File: src/rtl/regfile_mp.sv
// Multi-port register file for the decode stage of the pipelined MIPS core.
// Two write ports (port 1 has priority per byte), NRD read ports, optional
// write-through bypass, hardwired-zero register 0 and registered read data.
module regfile_mp #(
    parameter int DATA_W   = 32,
    parameter int ADDR_W   = 5,
    parameter int NRD      = 2,
    parameter int ZERO_REG = 1,
    parameter int BYPASS   = 1,
    parameter int READ_REG = 0
) (
    input  logic                    i_clk,
    input  logic                    i_rst_n,
    input  logic [NRD*ADDR_W-1:0]   i_raddr,
    output logic [NRD*DATA_W-1:0]   o_rdata,
    input  logic                    i_we0,
    input  logic [ADDR_W-1:0]       i_waddr0,
    input  logic [DATA_W-1:0]       i_wdata0,
    input  logic [DATA_W/8-1:0]     i_wbe0,
    input  logic                    i_we1,
    input  logic [ADDR_W-1:0]       i_waddr1,
    input  logic [DATA_W-1:0]       i_wdata1,
    input  logic [DATA_W/8-1:0]     i_wbe1,
    output logic                    o_wr_conflict
);

    localparam int DEPTH  = 1 << ADDR_W;
    localparam int NBYTES = DATA_W / 8;

    logic [DATA_W-1:0]     mem [DEPTH];
    logic                  wr0_en;
    logic                  wr1_en;
    logic [NRD*DATA_W-1:0] comb_rdata;
    logic [ADDR_W-1:0]     rd_addr;
    logic [DATA_W-1:0]     rd_word;

    // Writes to register 0 are dropped when it is hardwired to zero.
    assign wr0_en = i_we0 && !((ZERO_REG != 0) && (i_waddr0 == '0));
    assign wr1_en = i_we1 && !((ZERO_REG != 0) && (i_waddr1 == '0));

    // Byte-masked storage update; port 1 is applied last so it wins shared bytes.
    // NOTE: the array is built from flops, so it can and must be cleared by the async reset.
    always_ff @(posedge i_clk or negedge i_rst_n) begin
        if (!i_rst_n) begin
            for (int i = 0; i < DEPTH; i++) begin
                mem[i] <= '0;
            end
        end else begin
            for (int b = 0; b < NBYTES; b++) begin
                if (wr0_en && i_wbe0[b]) begin
                    mem[i_waddr0][b*8 +: 8] <= i_wdata0[b*8 +: 8];
                end
            end
            // NOTE: with non-blocking assignments the last one to the same bits wins, giving port 1 priority.
            for (int b = 0; b < NBYTES; b++) begin
                if (wr1_en && i_wbe1[b]) begin
                    mem[i_waddr1][b*8 +: 8] <= i_wdata1[b*8 +: 8];
                end
            end
        end
    end

    // Combinational read with optional same-cycle forwarding of the merged write value.
    always_comb begin
        // NOTE: every variable gets a default up front so no latch can be inferred.
        comb_rdata = '0;
        rd_addr    = '0;
        rd_word    = '0;
        for (int k = 0; k < NRD; k++) begin
            rd_addr = i_raddr[k*ADDR_W +: ADDR_W];
            rd_word = mem[rd_addr];
            if (BYPASS != 0) begin
                for (int b = 0; b < NBYTES; b++) begin
                    if (i_we1 && (i_waddr1 == rd_addr) && i_wbe1[b]) begin
                        rd_word[b*8 +: 8] = i_wdata1[b*8 +: 8];
                    end else if (i_we0 && (i_waddr0 == rd_addr) && i_wbe0[b]) begin
                        rd_word[b*8 +: 8] = i_wdata0[b*8 +: 8];
                    end
                end
            end
            if ((ZERO_REG != 0) && (rd_addr == '0)) begin
                rd_word = '0;
            end
            comb_rdata[k*DATA_W +: DATA_W] = rd_word;
        end
    end

    generate
        if (READ_REG != 0) begin : g_rreg
            logic [NRD*DATA_W-1:0] rdata_q;

            // Capture whatever the combinational path shows, one cycle of latency.
            always_ff @(posedge i_clk or negedge i_rst_n) begin
                if (!i_rst_n) begin
                    rdata_q <= '0;
                end else begin
                    rdata_q <= comb_rdata;
                end
            end

            assign o_rdata = rdata_q;
        end else begin : g_rcomb
            assign o_rdata = comb_rdata;
        end
    endgenerate

    // Flag a same-address dual write on the following cycle (counts even for address 0).
    always_ff @(posedge i_clk or negedge i_rst_n) begin
        if (!i_rst_n) begin
            o_wr_conflict <= 1'b0;
        end else begin
            o_wr_conflict <= i_we0 && i_we1 && (i_waddr0 == i_waddr1);
        end
    end

endmodule
File: config.mk
export PLATFORM = ihp-sg13g2
export DESIGN_NAME = regfile_mp
export DESIGN_NICKNAME = d
export VERILOG_FILES = /design/src/rtl/regfile_mp.sv
export SDC_FILE = /design/constraint.sdc
export NUM_CORES = 2
export LEC_CHECK = 0
export BUFFER_PORTS_ARGS = -buffer_cell sg13g2_buf_2
export CAP_MARGIN = 20
export CORE_MARGIN = 30
export CORE_UTILIZATION = 61
export CTS_CLUSTER_SIZE = 8
export DETAILED_ROUTE_END_ITERATION = 16
export PLACE_DENSITY_LB_ADDON = 0.2
export SKIP_LAST_GASP = 1
export SYNTH_ARGS = -nofsm -noshare
export SYNTH_HDL_FRONTEND = slang
export SYNTH_SLANG_ARGS = --single-unit
File: constraint.sdc
create_clock -name i_clk -period 2.9 [get_ports i_clk]
set_clock_uncertainty 0.05 [all_clocks]
set_input_delay 0.145 -clock i_clk [delete_from_list [all_inputs] [get_ports i_clk]]
set_output_delay 0.145 -clock i_clk [all_outputs]
set_load 0.02 [all_outputs]
After elaboration in Yosys (flattened, before gate mapping)
Cells that the tools add are included.
{ "classes": {"n_lt_le_gt_ge": 6, "eq_ne": 5, "n_mux": 56, "n_bitwise": 4, "n_reduce_logical": 40} }
{ "ops": {"columns": ["operator", "count"], "rows": [
  ["$bwmux 1024", 8],
  ["$mux 1024", 8],
  ["$demux 32 s5", 8],
  ["$bmux 32 s5", 2],
  ["$mux 32", 8],
  ["$mux 8", 18],
  ["$mux 24", 2],
  ["$logic_and 1x1->1", 34],
  ["$mux 16", 2],
  ["$eq 5x5->1", 5],
  ["$ge 6x6->1 const B", 4],
  ["$not 5->6", 4],
  ["$logic_not 5->1", 4],
  ["$lt 6x1->1 const B", 2],
  ["$logic_not 1->1", 2]
]} }
{ "word_totals": {"ff_bits": 1025, "in_bits": 96, "output_inout_bits": 65, "wordCells": 144} }

Depth between registers and ports, before layout
{ "logic_depth": {"depth_word": 21, "mapped_depth": 11, "ltp_nobuf": 6} }

Worst setup path before layout
No wires, ideal clock.
{ "synth_path": {"kind": "input-to-output", "startpoint": "input i_waddr0[4]", "endpoint": "output o_rdata[56]", "t_arrival_ns": 1.221, "required_time_ns": 2.705, "path_slack_ns": 1.484, "stages": 9, "n_path_buf": 3, "path_cell_list": "buf_4 > xor2_1 > nor4_2 > buf_4 > and4_1 > buf_1 > a21o_1 > a21oi_1 > nor3_1"} }
{ "synth_via": {"elab_chain_len": 6} }
{ "synth_rtl": {"columns": ["item", "line_no", "rtl"], "rows": [
  ["start, declared", "17", "input logic [ADDR_W-1:0] i_waddr0,"],
  ["$eq 5x5->1", "76", "end else if (i_we0 && (i_waddr0 == rd_addr) && i_wbe0[b]) begin"],
  ["$logic_and 1x1->1 (2 in a row)", "76", null],
  ["$mux 8", "76", null],
  ["$mux 8", "74", "if (i_we1 && (i_waddr1 == rd_addr) && i_wbe1[b]) begin"],
  ["$mux 32", "81", "if ((ZERO_REG != 0) && (rd_addr == '0)) begin"],
  ["end, declared", "15", "output logic [NRD*DATA_W-1:0] o_rdata,"]
]} }
No other way between the ends.

Worst setup path in the final report
{ "layout_path": {"startpoint": "input i_raddr[3]", "endpoint": "output o_rdata[23]"} }
{ "layout_via": {"elab_chain_len": 7, "word_cells_on_any_way": 14, "cone_classes": "eq/ne (2); mux (6); bitwise (1); reduce/logical (5)"} }
{ "layout_rtl": {"columns": ["item", "line_no", "rtl"], "rows": [
  ["start, declared", "14", "input logic [NRD*ADDR_W-1:0] i_raddr,"],
  ["$not 5->6 (not written as such)", "71", "rd_word = mem[rd_addr];"],
  ["$bmux 32 s5", "71", null],
  ["$mux 32 (not written as such) (2 in a row)", "71", null],
  ["$mux 8", "76", null],
  ["$mux 8", "74", null],
  ["$mux 32 (*)", "81", null]
]} }
Mark *: on every way between the ends. The rest lies on a longest branch, timed or not. The select of a mux whose other input is x is not followed.

==> impl_results.md <==
* Cts repair resizes at 0
* Cell taking the most area after synthesis: dfrbpq_1
* Synth area leaders: dfrbpq_1 (38%), mux2_1 (31%), mux4_1 (12%)
* Max-fanout violation count at 1
* Routed Antenna Nets at 0
* VDD IR max at about 12 mV
* Register area at roughly 49000 µm²
* Cell row count at 120
* CTS Buf Count at between 150 and 200
* Share of cells above drive strength 1 at under 10%
* Metal2 wire length at about 160 mm
* Top cell type's share of synthesized area at between 30% and 40%
* Number of global-route vias before repair at 52000
* Die width at ~520 µm
* Port bufs at 160
* CP peak stage delay at between 600 and 700 ps
* Final instance area at approximately 130000 µm²
* H-tree level count at 5
* Max Cap Viol at 0
* Min Clock Period, post-route at around 2600 ps
* Max-slew headroom at the worst pin at between 60% and 70%
* Insertion delay to the later sink of the worst-skew pair at ~420 ps
* Area delta synth->final at 4.39%
* DR vias at approximately 53000
* Antenna violations before repair at 5
* Fin crit share at between 90% and 100%
* Die area at 267000 µm²
* First-pass GRT wire length at between 400 and 500 mm
* Req. time, crit path at 2710 ps
* PwrDens at 346 nW/µm²
* Max Clk Rate at 381 MHz
* Crit path max-delay family: buffers and inverters
* Avg Cell Area, Syn at 22.4 µm²
* Largest net degree at the start of global routing at 17
* Die span in y at around 520 µm
* Placer Congestion at roughly 0.56
* Slew Limit Fails at 0
* CTS tree: built
* WL/cell at ~57 µm
* Failing checks: fanout limit
* Area after DPL at about 120000 µm²
* Pre-antenna DRT Iters at 5
* Worst Reg2Reg Path Length in Cells at 3
* Multi-input gate area at about 66000 µm²
* Root buf cell: buf_16
* RSZ-0062 raised after global routing: false
* Final core utilization at roughly 64%
* Post-Syn Area at 127000 µm²
* Hold path depth at 3
* Gr usage total at between 10% and 20%
* Worst Path Buf+Inv at 6
* Mapped Nets at ~5800
* Hold Crit Class: primary input to flop
* Cells after Synth at 5679
* DRT iter0 DRCs at ~4600
* Top Metal Used: Metal5
* Initial Utilization at 61.5%
* Yosys Warn Count at 1
* Clk slew on worst S/H paths at ~20 ps
* I/O pin total at between 150 and 200
* Detailed Place HPWL at approximately 260 mm
* Final setup violation count at 0
* #FFs+latches synth at 993
* Wire length on Metal3 at around 160 mm
* Setup TNS at 0 ps
* CP Max Fanout at 8
* Seq/Total Area, Yosys at about two fifths
* Worst slew pin tran at ~880 ps
* Critical Path Source Type: primary input
* CTS max path bufs at 4
* Tap Cells at 0
* Crit-path cells: buf_2 -> buf_2 -> buf_1 -> nor2b_1 -> buf_2 -> buf_1 -> nand2_1 -> nand4_1 -> nand2_1 -> o21ai_1 -> buf_2
* Routed wl Metal4 at ~31 mm
* Most Frequent Cell on Critical Path: buf_2
* Fin nets at 6261
* CP max stage cell: nor2b_1
* CTS Sinks at 993
* Synth cell types at 39
* CP endpoint kind: output pin
* Drt total wl at between 300 and 400 mm
* CP Depth at 11
* Drc violations at 0
* WS Path Type: primary input to output pin
* Status: complete, but fails checks
* Core Area at roughly 210000 µm²
* Number of vias per cell at between 8 and 9
* Total gr overflow at 0
* Fillers at slightly above 9000
* Pleak at ~5700 nW
* Fin. Hold Viols at 0
* CP arrival at between 2000 and 2500 ps
## synthesized netlist by cell type (all sizes together)
cell type / n
xnor2: 5
or3: 15
or2: 3
a21o: 10
mux4: 384
and3: 9
nand2b: 33
a221oi: 68
dlygate4sd2: 2
nor2: 86
inv: 17
a22oi: 207
and4: 12
nor3: 11
nand4: 73
a21oi: 82
dfrbpq: 993
xor2: 20
buf: 838
and2: 31
nor2b: 21
nor4: 13
mux2: 2181
nand3: 63
o21ai: 93
nand2: 404
nand3b: 5
## worst min-delay path, cell delays in order
cell	delay, ps
buf_2	140
mux2_1	150
mux2_1	100
## cell families (layout without fill, tap and decap cells)
group                  after synthesis  count (layout)  share of synthesized area [%]
multiplexers                      2565            2565                           42.6
flip-flops                         993             993                           38.2
buffers and inverters              857            1346                           9.55
AND/OR/NAND/NOR                    779             779                           5.40
AO/OA/AOI/OAI                      460             460                           3.89
XOR/XNOR                            25              25                          0.285
other                                0               1                              0
## layout by cell type, fill, tap and decap left out, types with 11 or more instances in the layout
master	instances
nand2b_1	33
buf_8	13
nand4_1	73
a22oi_1	207
nand3_1	63
dfrbpq_1	993
buf_16	178
and2_1	31
mux2_1	2181
and4_1	12
nor4_2	11
a21oi_1	81
nand2_2	14
inv_1	17
mux4_1	384
o21ai_1	93
nand2_1	390
or3_1	15
buf_1	836
nor2_2	49
a221oi_1	68
buf_2	237
dlygate4sd3_1	55
xor2_1	20
nor2_1	37
nor2b_1	18
## state kept, by name, indices dropped and copies added, names as in the netlist
| signal | count |
|---|---|
| o_wr_conflict | 1 |
| mem | 992 |
## power breakdown
| group | internal [W] | total [W] | switching, W |
|---|---|---|---|
| combinational | 0.00488 | 0.00816 | 0.00328 |
| sequential | 0.0226 | 0.0242 | 0.00168 |
| clock | 0.00894 | 0.0135 | 0.00459 |
| total | 0.0364 | 0.0459 | 0.00955 |
## stage by stage
step / hold WS (ps) / std cells / power, W / worst slack (ps)
2_1_floorplan: 192 / 5679 / 0.0300 / 1480
3_3_place_gp: 321 / 5934 / 0.0319 / 272
3_5_place_dp: 324 / 5934 / 0.0322 / 329
4_1_cts: 8.17 / 6168 / 0.0456 / 326
5_1_grt: 13.1 / 6169 / 0.0470 / 185
6_report: 108 / 6169 / 0.0459 / 279
## area by class of cell
class                   count  area share [%]
multi-input cells        3829            50.0
flip-flops and latches    993            36.6
repair buffers           1150            7.19
clock buffers             178            6.08
inverters                  17          0.0711
clock inverters             1         0.00410
diodes                      1         0.00410
## repair_timing
action,CTS,global route
setup buffers,0,0
hold endpoints to repair,173,0
hold buffers,55,0
endpoints found under the setup margin,0,0
## layer usage
layer | vias to the layer above | global-route usage (%)
Metal5 | - | 0.750
Metal4 | 237 | 2.26
Metal3 | 3084 | 26.5
Metal2 | 26000 | 36.8
Metal1 | 23200 | -
## final timing paths
check                                  start           to  slack (ps)
worst max-delay path              i_raddr[3]  o_rdata[23]         280
worst min-delay path            i_wdata0[16]     mem[368]         110
worst max register to register      mem[508]     mem[508]        1880
worst min register to register      mem[557]     mem[557]         380
max in group asynchronous            i_rst_n      mem[97]        1370
min in group asynchronous            i_rst_n     mem[118]         390
No activity file was read; power rests on OpenSTA's default activity.
